==> src/rtl/onehot_req_arbiter_pkg.sv <==
// Shared types and constants for the one-hot request arbiter.
package arb_pkg;

  localparam int N_REQ = 8;
  localparam int PTR_W = 3;

  typedef enum logic {
    IDLE  = 1'b0,
    GRANT = 1'b1
  } state_e;

  typedef logic [N_REQ-1:0] req_vec_t;
  typedef logic [PTR_W-1:0] ptr_t;

  // Index to one-hot decode; the only place a grant vector is built.
  function automatic req_vec_t idx2onehot(input ptr_t idx);
    return req_vec_t'(1) << idx;
  endfunction

endpackage

==> src/rtl/onehot_req_arbiter_rr_pick.sv <==
// Combinational picker: rotate pending by ptr, find first set, unrotate.
// FIXED_PRIO_EN: scan highest-first; ptr is expected to be tied to 0.
module rr_pick
  import arb_pkg::*;
(
  input  logic [N_REQ-1:0] pend_i,
  input  logic [PTR_W-1:0] ptr_i,
  output logic [PTR_W-1:0] sel_o,
  output logic             found_o
);

  logic [N_REQ-1:0] rot;
  logic [PTR_W-1:0] off;

  // rot[i] is the bit i positions after ptr, wrapping modulo N_REQ.
  for (genvar i = 0; i < N_REQ; i++) begin : g_rot
    assign rot[i] = pend_i[PTR_W'(i) + ptr_i];
  end

  // Priority scan over the rotated vector; last assignment wins.
  always_comb begin
    found_o = 1'b0;
    off     = '0;
`ifdef FIXED_PRIO_EN
    for (int i = 0; i < N_REQ; i++) begin
      if (rot[i]) begin
        found_o = 1'b1;
        off     = PTR_W'(i);
      end
    end
`else
    for (int i = N_REQ - 1; i >= 0; i--) begin
      if (rot[i]) begin
        found_o = 1'b1;
        off     = PTR_W'(i);
      end
    end
`endif
  end

  // Undo the rotation; 3-bit add wraps naturally.
  assign sel_o = off + ptr_i;

endmodule

==> src/rtl/onehot_req_arbiter.sv <==
// Request capture + round-robin arbiter producing a registered one-hot grant
// for the downstream 8-to-3 encoder. Grants are held until acknowledged.
// Build option: FIXED_PRIO_EN selects fixed priority (bit 7 highest) and
// removes the round-robin pointer.
module onehot_req_arbiter
  import arb_pkg::*;
(
  input  logic             clk,
  input  logic             rst,
  input  logic [N_REQ-1:0] req_i,
  output logic [N_REQ-1:0] grant_onehot_o,
  output logic             grant_vld_o,
  input  logic             grant_ack_i,
  output logic [N_REQ-1:0] pending_o,
  output logic             overflow_o
);

  state_e   state_q, state_d;
  req_vec_t pend_q, pend_d;
  req_vec_t grant_q, grant_d;
  logic     vld_q, vld_d;
  logic     ovf_q, ovf_d;
  req_vec_t retire;
  ptr_t     sel;
  logic     found;
  ptr_t     pick_ptr;

`ifdef FIXED_PRIO_EN
  assign pick_ptr = '0;
`else
  ptr_t rr_ptr_q, rr_ptr_d;
  ptr_t sel_q, sel_d;
  assign pick_ptr = rr_ptr_q;
`endif

  rr_pick u_pick (
    .pend_i  (pend_q),
    .ptr_i   (pick_ptr),
    .sel_o   (sel),
    .found_o (found)
  );

  // Next-state: grant FSM, retire of the selected bit, capture and overflow.
  always_comb begin
    state_d  = state_q;
    grant_d  = grant_q;
    vld_d    = vld_q;
    retire   = '0;
`ifndef FIXED_PRIO_EN
    rr_ptr_d = rr_ptr_q;
    sel_d    = sel_q;
`endif
    case (state_q)
      IDLE: begin
        if (found) begin
          grant_d = idx2onehot(sel);
          vld_d   = 1'b1;
          retire  = idx2onehot(sel);
          state_d = GRANT;
`ifndef FIXED_PRIO_EN
          sel_d   = sel;
`endif
        end
      end
      GRANT: begin
        if (grant_ack_i) begin
          grant_d  = '0;
          vld_d    = 1'b0;
          state_d  = IDLE;
`ifndef FIXED_PRIO_EN
          rr_ptr_d = sel_q + ptr_t'(1);
`endif
        end
      end
      default: state_d = IDLE;
    endcase
    // A new request on the bit being retired keeps it pending (set wins).
    pend_d = (pend_q & ~retire) | req_i;
    ovf_d  = |(req_i & pend_q & ~retire);
  end

  // State registers with synchronous reset.
  always_ff @(posedge clk) begin
    if (rst) begin
      state_q  <= IDLE;
      pend_q   <= '0;
      grant_q  <= '0;
      vld_q    <= 1'b0;
      ovf_q    <= 1'b0;
`ifndef FIXED_PRIO_EN
      rr_ptr_q <= '0;
      sel_q    <= '0;
`endif
    end else begin
      state_q  <= state_d;
      pend_q   <= pend_d;
      grant_q  <= grant_d;
      vld_q    <= vld_d;
      ovf_q    <= ovf_d;
`ifndef FIXED_PRIO_EN
      rr_ptr_q <= rr_ptr_d;
      sel_q    <= sel_d;
`endif
    end
  end

  // Grant must never be multi-hot and valid must track it.
  always_ff @(posedge clk) begin
    if (!rst) begin
      assert ($onehot0(grant_q));
      assert (vld_q == (|grant_q));
    end
  end

  assign grant_onehot_o = grant_q;
  assign grant_vld_o    = vld_q;
  assign pending_o      = pend_q;
  assign overflow_o     = ovf_q;

endmodule

==> config.mk <==
export PLATFORM = ihp-sg13g2
export DESIGN_NAME = onehot_req_arbiter
export DESIGN_NICKNAME = d
export VERILOG_FILES = /design/src/rtl/onehot_req_arbiter_pkg.sv /design/src/rtl/onehot_req_arbiter_rr_pick.sv /design/src/rtl/onehot_req_arbiter.sv
export SDC_FILE = /design/constraint.sdc
export NUM_CORES = 1
export LEC_CHECK = 0
export BUFFER_PORTS_ARGS = -buffer_cell sg13g2_buf_2
export CORE_MARGIN = 30
export CORE_UTILIZATION = 33
export CTS_CLUSTER_DIAMETER = 200
export CTS_CLUSTER_SIZE = 6
export DETAILED_ROUTE_END_ITERATION = 7
export SYNTH_ARGS = -nofsm -noshare
export SYNTH_HDL_FRONTEND = slang
export SYNTH_SLANG_ARGS = --single-unit
export TNS_END_PERCENT = 1
==> constraint.sdc <==
create_clock -name clk -period 1.8 [get_ports clk]
set_input_delay 0.09 -clock clk [delete_from_list [all_inputs] [get_ports clk]]
set_output_delay 0.09 -clock clk [all_outputs]
set_load 0.005 [all_outputs]
==> impl_metrics.toml, run 1 <==
[grt]
antenna_found_initial = 0
grtUsageTotal = 0.04598
grt_pass1_wl_um = 15570
grt_max_degree = 9
grt_pass1_vias = 2445
overflow = 0

[cts]
cts_buffer_depth = 2
cts_root_buf = "buf_4"
cts_buffers = 5
path_clk_slew_ns = 0.05
clock_sinks = 25
hold_buffers = 0
clock_latency_ns = 0.20
cts_tree = "built"
htreeDepth = 2

[run_status]
status = "finished with violations"
violations = "setup timing"

[critical_path]
cp.required_ns = 1.88
crit_type = "flip-flop to flip-flop"
startpoint_type = "flip-flop"
critPathMaxFanout = 5
path_cells = "buf_8 -> mux2_2 -> a221oi_1 -> a221oi_1 -> buf_1 -> buf_1 -> nand2_2 -> a21oi_2 -> or3_1 -> buf_1 -> a221oi_1 -> buf_1 -> a21oi_2 -> nor2_2"
worstSetupEndpointType = "flip-flop"
worstPathArrival_ns = 2.09
crit_family = "compound AO/OA/AOI/OAI gates"
crit_path_frequent_cell = "buf_1"
cpPeakStageDelay_ns = 0.25
cp_slowest_cell = "dfrbpq_2"
crit_buf_inv = 5

[timing]
rsz0062_at_grt = "yes"
drv_slew = 0
fin_skew_ns = 0.004278
holdWs_ns = 0.04698
finalCritPeriodShare = 1.117
relSlewSlack = 0.9111
drv_fanout = 0
hold_viol_final = 0
tightest_slew_ns = 0.2228
finalSetupViolCount = 20
max_freq_mhz = 497.1
min_period_ns = 2.011
setup_ws_ns = -0.2115

[die]
start_util = 0.3355
core_um2 = 12100
rows = 29
taps = 0
io_pins = 29
dieArea_um2 = 29220
die_h_um = 170.9
die_width_um = 170.9

[synthesis]
yosysMostFrequentCell = "nor2_1"
yosysSeqAreaShare = 0.3016
ys_seq_elements = 25
netlist_instances = 259
synthesis.area_um2 = 4061
synth_top_area_cell = "dfrbpq_1"
synth_flop_cell = "dfrbpq_1"
synthTopCellsByArea = "dfrbpq_1 (30%), mux4_1 (10%), a21oi_1 (5.8%), buf_8 (5.8%), nor2_1 (4.8%)"
ys_top_cells_by_count = "nor2_1 (27), a21oi_1 (26), dfrbpq_1 (25), o21ai_1 (18), nand2_1 (15)"
synth_top_area_frac = 0.3016
syn_avg_cell_area_um2 = 15.68
ys_types = 37
yosysWarningCount = 1

[place]
portBuffers = 28
place.gp.congestion = 0.4971
dpl_cell_area_um2 = 4995
post-place-ws_ns = -0.2451
hpwl_um = 7963

[run]
cap_violations = 0

[power]
leakage_nw = 453.3
power_density_nw_per_um2 = 358.2
irDropWorstVdd_mv = 7.357

[worst_hold_path]
holdCritPathClass = "input port to flip-flop"

[drt]
vias_per_cell = 5.882
wl_per_cell_um = 24.10
wl_um = 9786
vias = 2388
ant_nets = 0
first_iter_violations = 136
drt_drc_violations_left = 0
dr.pass1.iters = 4

[finish]
final_area_um2 = 5269
fin_nets = 416
drive_gt1_frac = 0.2340
regArea_um2 = 1228
fill_cells = 769
area_growth_pct = 29.76
diodes = 0
multiInputGateArea_um2 = 2442
==> state kept, by name, indices dropped and copies added, names as in the netlist <==
name and flops:
state_q 1, sel_q 3, pending_o 8, overflow_o 1, grant_onehot_o 8, grant_vld_o 1, pick_ptr 3
==> cell families (layout without fill, tap and decap cells) <==
kind of cell              count (synthesis)  count (layout)  share of synthesized area
AOI/OAI and AO/OA                        66              66                     0.1639
xor gates and xnor gates                  4               4                    0.01430
buffers and inverters                    34             157                     0.1113
DFF                                      25              25                     0.3016
muxes                                    24              24                     0.1640
other                                     1              25                   0.001788
and+or+nand+nor                         105             105                     0.2431
==> per-layer routing <==
metal   wire [um]  GRT usage
Metal3       4002    0.06832
Metal2       5497     0.1216
Metal4        287          0
Metal5          0          0
==> cells in the final DEF, fill, tap and decap left out, types with 2 or more instances in the layout <==
| cell | n |
|---|---|
| or3_1 | 2 |
| inv_1 | 17 |
| mux4_1 | 11 |
| nor4_2 | 2 |
| nor2_1 | 25 |
| nor2_2 | 2 |
| nand2b_1 | 10 |
| nand3_1 | 6 |
| buf_2 | 45 |
| nand2_2 | 3 |
| a21oi_1 | 19 |
| or3_2 | 4 |
| mux2_1 | 7 |
| mux2_2 | 6 |
| a21oi_2 | 7 |
| nor2b_1 | 3 |
| xnor2_1 | 3 |
| a221oi_1 | 6 |
| and4_1 | 3 |
| o21ai_1 | 18 |
| buf_8 | 9 |
| buf_4 | 11 |
| nor4_1 | 4 |
| buf_1 | 75 |
| a22oi_1 | 13 |
| a21o_1 | 3 |
| and3_1 | 3 |
| tiehi | 25 |
| dfrbpq_2 | 2 |
| and2_1 | 8 |
| nand2_1 | 13 |
| nand4_1 | 6 |
| nor3_1 | 6 |
| dfrbpq_1 | 23 |
==> final timing paths <==
path	startpoint	end	slack [ns]	depth (start not counted)
max	pick_ptr[1]$_SDFFE_PP0P_	grant_onehot_o[2]$_SDFFE_PP0P_	-0.21	14
min	rst	grant_onehot_o[4]$_SDFFE_PP0P_	0.05	2
max reg2reg	pick_ptr[1]$_SDFFE_PP0P_	grant_onehot_o[2]$_SDFFE_PP0P_	-0.21	14
min reg2reg	grant_vld_o$_SDFFE_PP0P_	grant_vld_o$_SDFFE_PP0P_	0.29	2
==> metrics by stage <==
step / TNS [ns] / util / total power [mW] / cells
finish: -3.236 / 0.4354 / 1.887 / 406
detailed placement: -3.265 / 0.4127 / 1.594 / 387
global placement: -2.667 / 0.4127 / 1.582 / 387
floorplan: -0.01917 / - / 1.341 / 283
global route: -5.374 / 0.4354 / 1.988 / 406
CTS: -2.458 / 0.4271 / 1.859 / 401
==> report_power, final <==
part	switching, mW	total (mW)	internal (mW)
Clock	0.130	0.238	0.108
Sequential	0.0368	0.867	0.830
Combinational	0.388	0.782	0.394
Total	0.555	1.89	1.33
==> cell type report <==
| cell class | count | area share |
|---|---|---|
| Tie cell | 25 | 0.03444 |
| Clock inverter | 3 | 0.003099 |
| Multi-Input combinational cell | 199 | 0.4635 |
| Sequential cell | 25 | 0.2331 |
| Clock buffer | 5 | 0.01377 |
| Inverter | 14 | 0.01446 |
| Timing Repair Buffer | 135 | 0.2376 |
==> timing repair <==
item,in CTS,in global routing
endpoints found under the hold margin,0,0
pin swaps,33,17
setup buffers,6,5
gates resized for setup,12,13
setup endpoints to repair,20,20
==> worst register-to-register path, stage by stage, from the launching register on <==
cell,delay (ns)
dfrbpq_2,0.25
buf_8,0.11
mux2_2,0.19
a221oi_1,0.19
a221oi_1,0.16
buf_1,0.11
buf_1,0.08
nand2_2,0.05
a21oi_2,0.08
or3_1,0.19
buf_1,0.08
a221oi_1,0.20
buf_1,0.13
a21oi_2,0.03
nor2_2,0.04
No activity file was read; power rests on OpenSTA's default activity.
==> run 2, diff against run 1 <==
--- a/config.mk
+++ b/config.mk
@@ -7,10 +7,11 @@
 export LEC_CHECK = 0
 export BUFFER_PORTS_ARGS = -buffer_cell sg13g2_buf_2
 export CORE_MARGIN = 30
-export CORE_UTILIZATION = 33
+export CORE_UTILIZATION = 45
 export CTS_CLUSTER_DIAMETER = 200
 export CTS_CLUSTER_SIZE = 6
 export DETAILED_ROUTE_END_ITERATION = 7
+export PLACE_DENSITY = 0.67
 export SYNTH_ARGS = -nofsm -noshare
 export SYNTH_HDL_FRONTEND = slang
 export SYNTH_SLANG_ARGS = --single-unit
==> impl_metrics.toml, run 2 (synthesis results as in run 1) <==
[power]
swShare = 0.2873
p_int_mw = 1.351
sequentialPowerShare = 0.460
leakage_nw = 257.4
pwr-share-comb = 0.417
finalPower_mw = 1.897
irDropWorstVdd_mv = 5.859
power_density_nw_per_um2 = 360.7
power_switching_mw = 0.5450
power.share.clock = 0.124

[drt]
vias = 2428
wl_per_cell_um = 22.94
wl_metal3_um = 3761
vias_per_cell = 5.879
ant_nets = 0
dr.pass1.iters = 4
wl_um = 9474
wl_metal4_um = 450
drt_drc_violations_left = 0
first_iter_violations = 170
drt-metal2-wl_um = 5262

[cts]
cts_root_buf = "buf_4"
clock_latency_ns = 0.19
cts_buffer_depth = 2
clock_sinks = 25
cts_buffers = 5
htreeDepth = 2
cts_tree = "built"
path_clk_slew_ns = 0.05

[critical_path]
worstSetupEndpointType = "flip-flop"
critPathMaxFanout = 6
cp.required_ns = 1.88
startpoint_type = "flip-flop"
crit_type = "flip-flop to flip-flop"
worstPathArrival_ns = 2.14

[timing]
finalCritPeriodShare = 1.142
setup_ws_ns = -0.2550
drv_fanout = 0
fin_skew_ns = 0.001506
fin_setup_tns_ns = -3.908
finalSetupViolCount = 19
rsz0062_at_grt = "yes"
holdWs_ns = 0.06846
relSlewSlack = 0.8916
tightest_slew_ns = 0.2719
drv_slew = 0
max_freq_mhz = 486.6
min_period_ns = 2.055
hold_viol_final = 0

[die]
dieArea_um2 = 24020
io_pins = 29
taps = 0
rows = 25
die_h_um = 155.0
start_util = 0.4544
core_um2 = 8936
die_width_um = 155.0

[worst_hold_path]
holdCritPathClass = "input port to flip-flop"

[grt]
antenna_found_initial = 0
grtUsageTotal = 0.05299
overflow = 0
grt_max_degree = 9
grt_pass1_vias = 2408
grt_pass1_wl_um = 14990

[finish]
fin_nets = 423
layoutNonFillerInstCount = 413
diodes = 0
final_area_um2 = 5258
mostFrequentLayoutCells = "buf_1 (83), buf_2 (47), nor2_1 (27)"
final_util = 0.5884
drive_gt1_frac = 0.2155
mostFrequentLayoutCell = "buf_1"
area_growth_pct = 29.49

[place]
dp_cells = 398
hpwl_um = 7627
portBuffers = 28
post-place-ws_ns = -0.2302
dpl_cell_area_um2 = 5006
place.gp.congestion = 0.4915

[run]
cap_violations = 0

[run_status]
violations = "setup timing"
status = "finished with violations"
run 2: worst max-delay path: stages (launching register included):
cell	delay, ns
dfrbpq_2	0.23
buf_8	0.09
mux2_2	0.16
buf_1	0.09
a221oi_1	0.08
a221oi_1	0.24
a21oi_1	0.13
a221oi_1	0.29
or3_1	0.18
buf_2	0.10
nand2_2	0.11
o21ai_1	0.13
and2_1	0.10
run 2: repair_timing:
| item | CTS | global route |
|---|---|---|
| hold buffers | 0 | 0 |
| setup buffers | 4 | 3 |
| setup endpoints to repair | 19 | 20 |
| gates resized for setup | 12 | 11 |
| pin swaps | 14 | 25 |
run 2: layout make-up:
class	instances	area (um2)
Fill cell	511	3678
Multi-Input combinational cell	199	2402
Timing Repair Buffer	142	1276
Sequential cell	25	1234
Tie cell	25	181.4
Inverter	14	76.20
Clock buffer	5	72.58
Clock inverter	3	16.33
run 2: per-layer routing:
| layer | vias to the layer above | part of all wire | track usage |
|---|---|---|---|
| Metal1 | 1260 | - | - |
| Metal2 | 1097 | 0.56 | 0.1426 |
| Metal4 | 0 | 0.047 | 0 |
| Metal3 | 71 | 0.40 | 0.07673 |
| Metal5 | - | 0 | 0 |
run 2: worst paths after layout:
| kind | start | end | slack [ns] | depth (start not counted) |
|---|---|---|---|---|
| setup / recovery | pick_ptr[1]$_SDFFE_PP0P_ | grant_onehot_o[7]$_SDFFE_PP0P_ | -0.26 | 12 |
| hold / removal | req_i[2] | pending_o[2]$_SDFF_PP0_ | 0.07 | 3 |
| setup reg to reg | pick_ptr[1]$_SDFFE_PP0P_ | grant_onehot_o[7]$_SDFFE_PP0P_ | -0.26 | 12 |
| hold reg to reg | grant_vld_o$_SDFFE_PP0P_ | grant_vld_o$_SDFFE_PP0P_ | 0.29 | 2 |
run 2: power groups by stage:
stage               combinational, mW  sequential, mW  clock [mW]
global placement                0.720           0.877           0
CTS                             0.764           0.870       0.244
finish                          0.790           0.872       0.235
global route                    0.856           0.877       0.266
detailed placement              0.732           0.879           0
floorplan                       0.475           0.866           0
==> run 3, diff against run 2 <==
--- a/config.mk
+++ b/config.mk
@@ -8,6 +8,7 @@
 export BUFFER_PORTS_ARGS = -buffer_cell sg13g2_buf_2
 export CORE_MARGIN = 30
 export CORE_UTILIZATION = 45
+export CTS_BUF_LIST = sg13g2_buf_8
 export CTS_CLUSTER_DIAMETER = 200
 export CTS_CLUSTER_SIZE = 6
 export DETAILED_ROUTE_END_ITERATION = 7
==> impl_metrics.toml, run 3 (synthesis results as in run 1) <==
[die]
core_um2 = 8936
rows = 25
die_h_um = 155.0
taps = 0
start_util = 0.4544
die_width_um = 155.0
dieArea_um2 = 24020
io_pins = 29

[place]
place.gp.congestion = 0.4915
dpl_cell_area_um2 = 5006
portBuffers = 28
hpwl_um = 7627
post-place-ws_ns = -0.2302

[timing]
relSlewSlack = 0.9172
min_period_ns = 2.017
max_freq_mhz = 495.9
holdWs_ns = 0.1235
hold_viol_final = 0
drv_fanout = 0
finalCritPeriodShare = 1.120
rsz0062_at_grt = "yes"
finalSetupViolCount = 19
fin_skew_ns = 0.0006731
setup_ws_ns = -0.2166
tightest_slew_ns = 0.2077
drv_slew = 0

[cts]
cts_root_buf = "buf_8"
htreeDepth = 2
cts_buffers = 5
path_clk_slew_ns = 0.03
clock_latency_ns = 0.14
clock_sinks = 25
hold_buffers = 0
cts_tree = "built"
cts_buffer_depth = 2

[finish]
final_area_um2 = 5200
drive_gt1_frac = 0.1956
diodes = 0
area_growth_pct = 28.06
fin_nets = 419
mostFrequentLayoutCells = "buf_1 (86), buf_2 (44), nor2_1 (27)"
mostFrequentLayoutCell = "buf_1"

[critical_path]
cp.required_ns = 1.82
critPathMaxFanout = 6
crit_buf_inv = 4
crit_family = "compound AO/OA/AOI/OAI gates"
crit_path_frequent_cell = "a221oi_1"
crit_type = "flip-flop to flip-flop"
path_cells = "buf_2 -> mux2_2 -> buf_1 -> a221oi_1 -> a221oi_1 -> a21oi_1 -> a221oi_1 -> buf_1 -> o21ai_1 -> buf_2 -> nand2_2 -> o21ai_1 -> a21oi_1"
cp_slowest_cell = "dfrbpq_2"
rrSetupSlack_ns = -0.22
r2r-start = "pick_ptr[1]$_SDFFE_PP0P_"
r2r_cells = 13
worstSetupEndpointType = "flip-flop"
startpoint_type = "flip-flop"
cpPeakStageDelay_ns = 0.21
worstPathArrival_ns = 2.04
rr_endpoint = "pending_o[6]$_SDFF_PP0_"

[drt]
first_iter_violations = 191
wl_per_cell_um = 22.56
wl_metal3_um = 3700
drt-metal2-wl_um = 5255
wl_metal4_um = 253
drt_drc_violations_left = 0
vias = 2345
dr.pass1.iters = 4
vias_per_cell = 5.733
ant_nets = 0
wl_um = 9227

[power]
swShare = 0.2768
leakage_nw = 259.3
irDropWorstVdd_mv = 9.030
finalPower_mw = 1.979
sequentialPowerShare = 0.442
p_int_mw = 1.431
pwr-share-comb = 0.379
power_switching_mw = 0.5477
power_density_nw_per_um2 = 380.5
power.share.clock = 0.179

[run_status]
status = "finished with violations"
violations = "setup timing"

[worst_hold_path]
whs_endpoint = "pending_o[2]$_SDFF_PP0_"
worstHoldStart = "req_i[2]"
holdCritPathClass = "input port to flip-flop"
hold_depth = 3

[grt]
grt_max_degree = 9
grtUsageTotal = 0.05195
antenna_found_initial = 0
grt_pass1_wl_um = 14720
overflow = 0
grt_pass1_vias = 2382

[run]
cap_violations = 0
==> run 3: changes by cell type in the layout (fill, tap and decap cells not counted), sizes merged <==
cell / previous run / this run
buf: 147 / 143
==> run 3: worst reg2reg max path: stages, from the launching register on <==
cell and delay (ns):
dfrbpq_2 0.21, buf_2 0.11, mux2_2 0.20, buf_1 0.08, a221oi_1 0.16, a221oi_1 0.16
a21oi_1 0.12, a221oi_1 0.13, buf_1 0.11, o21ai_1 0.15, buf_2 0.14, nand2_2 0.11
o21ai_1 0.15, a21oi_1 0.08
==> run 3: per-stage QoR <==
| step | cells | setup TNS (ns) | utilization |
|---|---|---|---|
| after detailed placement | 398 | -2.846 | 0.5602 |
| after global placement | 398 | -3.191 | 0.5602 |
| after CTS | 406 | -2.290 | 0.5767 |
| after floorplan | 283 | -0.01917 | - |
| after global routing | 409 | -5.252 | 0.5819 |
| final | 409 | -3.210 | 0.5819 |
==> run 3: cell type report <==
class,instances,area (um2)
sequential,25,1234
inverter,14,76.20
multi-input combinational,199,2390
tie,25,181.4
clock inverter,3,16.33
fill,520,3736
timing repair buffer,138,1185
clock buffer,5,117.9
==> run 3: worst max-delay path by stage <==
stage / from / endpoint / slack (ns) / depth (start not counted)
3_3_place_gp: pick_ptr[2]$_SDFFE_PP0P_ / pending_o[0]$_SDFF_PP0_ / -0.27 / 13
3_5_place_dp: pick_ptr[2]$_SDFFE_PP0P_ / pending_o[0]$_SDFF_PP0_ / -0.23 / 13
6_report: pick_ptr[1]$_SDFFE_PP0P_ / pending_o[6]$_SDFF_PP0_ / -0.22 / 13
5_1_grt: pick_ptr[1]$_SDFFE_PP0P_ / grant_onehot_o[7]$_SDFFE_PP0P_ / -0.32 / 13
4_1_cts: pick_ptr[1]$_SDFFE_PP0P_ / overflow_o$_SDFF_PP0_ / -0.18 / 12
2_1_floorplan: pick_ptr[1]$_SDFFE_PP0P_ / grant_onehot_o[3]$_SDFFE_PP0P_ / -0.005 / 11
==> run 3: what timing repair did <==
item                       CTS  global route
setup endpoints to repair   19            20
hold endpoints to repair     0             0
pin swaps                    9            10
setup buffers                0             3
resized for setup            5             6
==> run 3: per-layer routing <==
| metal | global-route usage | vias up | share of wire |
|---|---|---|---|
| Metal5 | 0 | - | 0.0017 |
| Metal4 | 0 | 2 | 0.027 |
| Metal3 | 0.07629 | 52 | 0.40 |
| Metal2 | 0.1384 | 1038 | 0.57 |
| Metal1 | - | 1253 | - |
==> run 3: power groups by stage <==
stage / sequential [mW] / clock (mW) / combinational [mW]
after floorplan: 0.866 / 0 / 0.475
after global placement: 0.877 / 0 / 0.720
after detailed placement: 0.879 / 0 / 0.732
after CTS: 0.874 / 0.363 / 0.739
after global routing: 0.881 / 0.386 / 0.817
final: 0.875 / 0.353 / 0.751
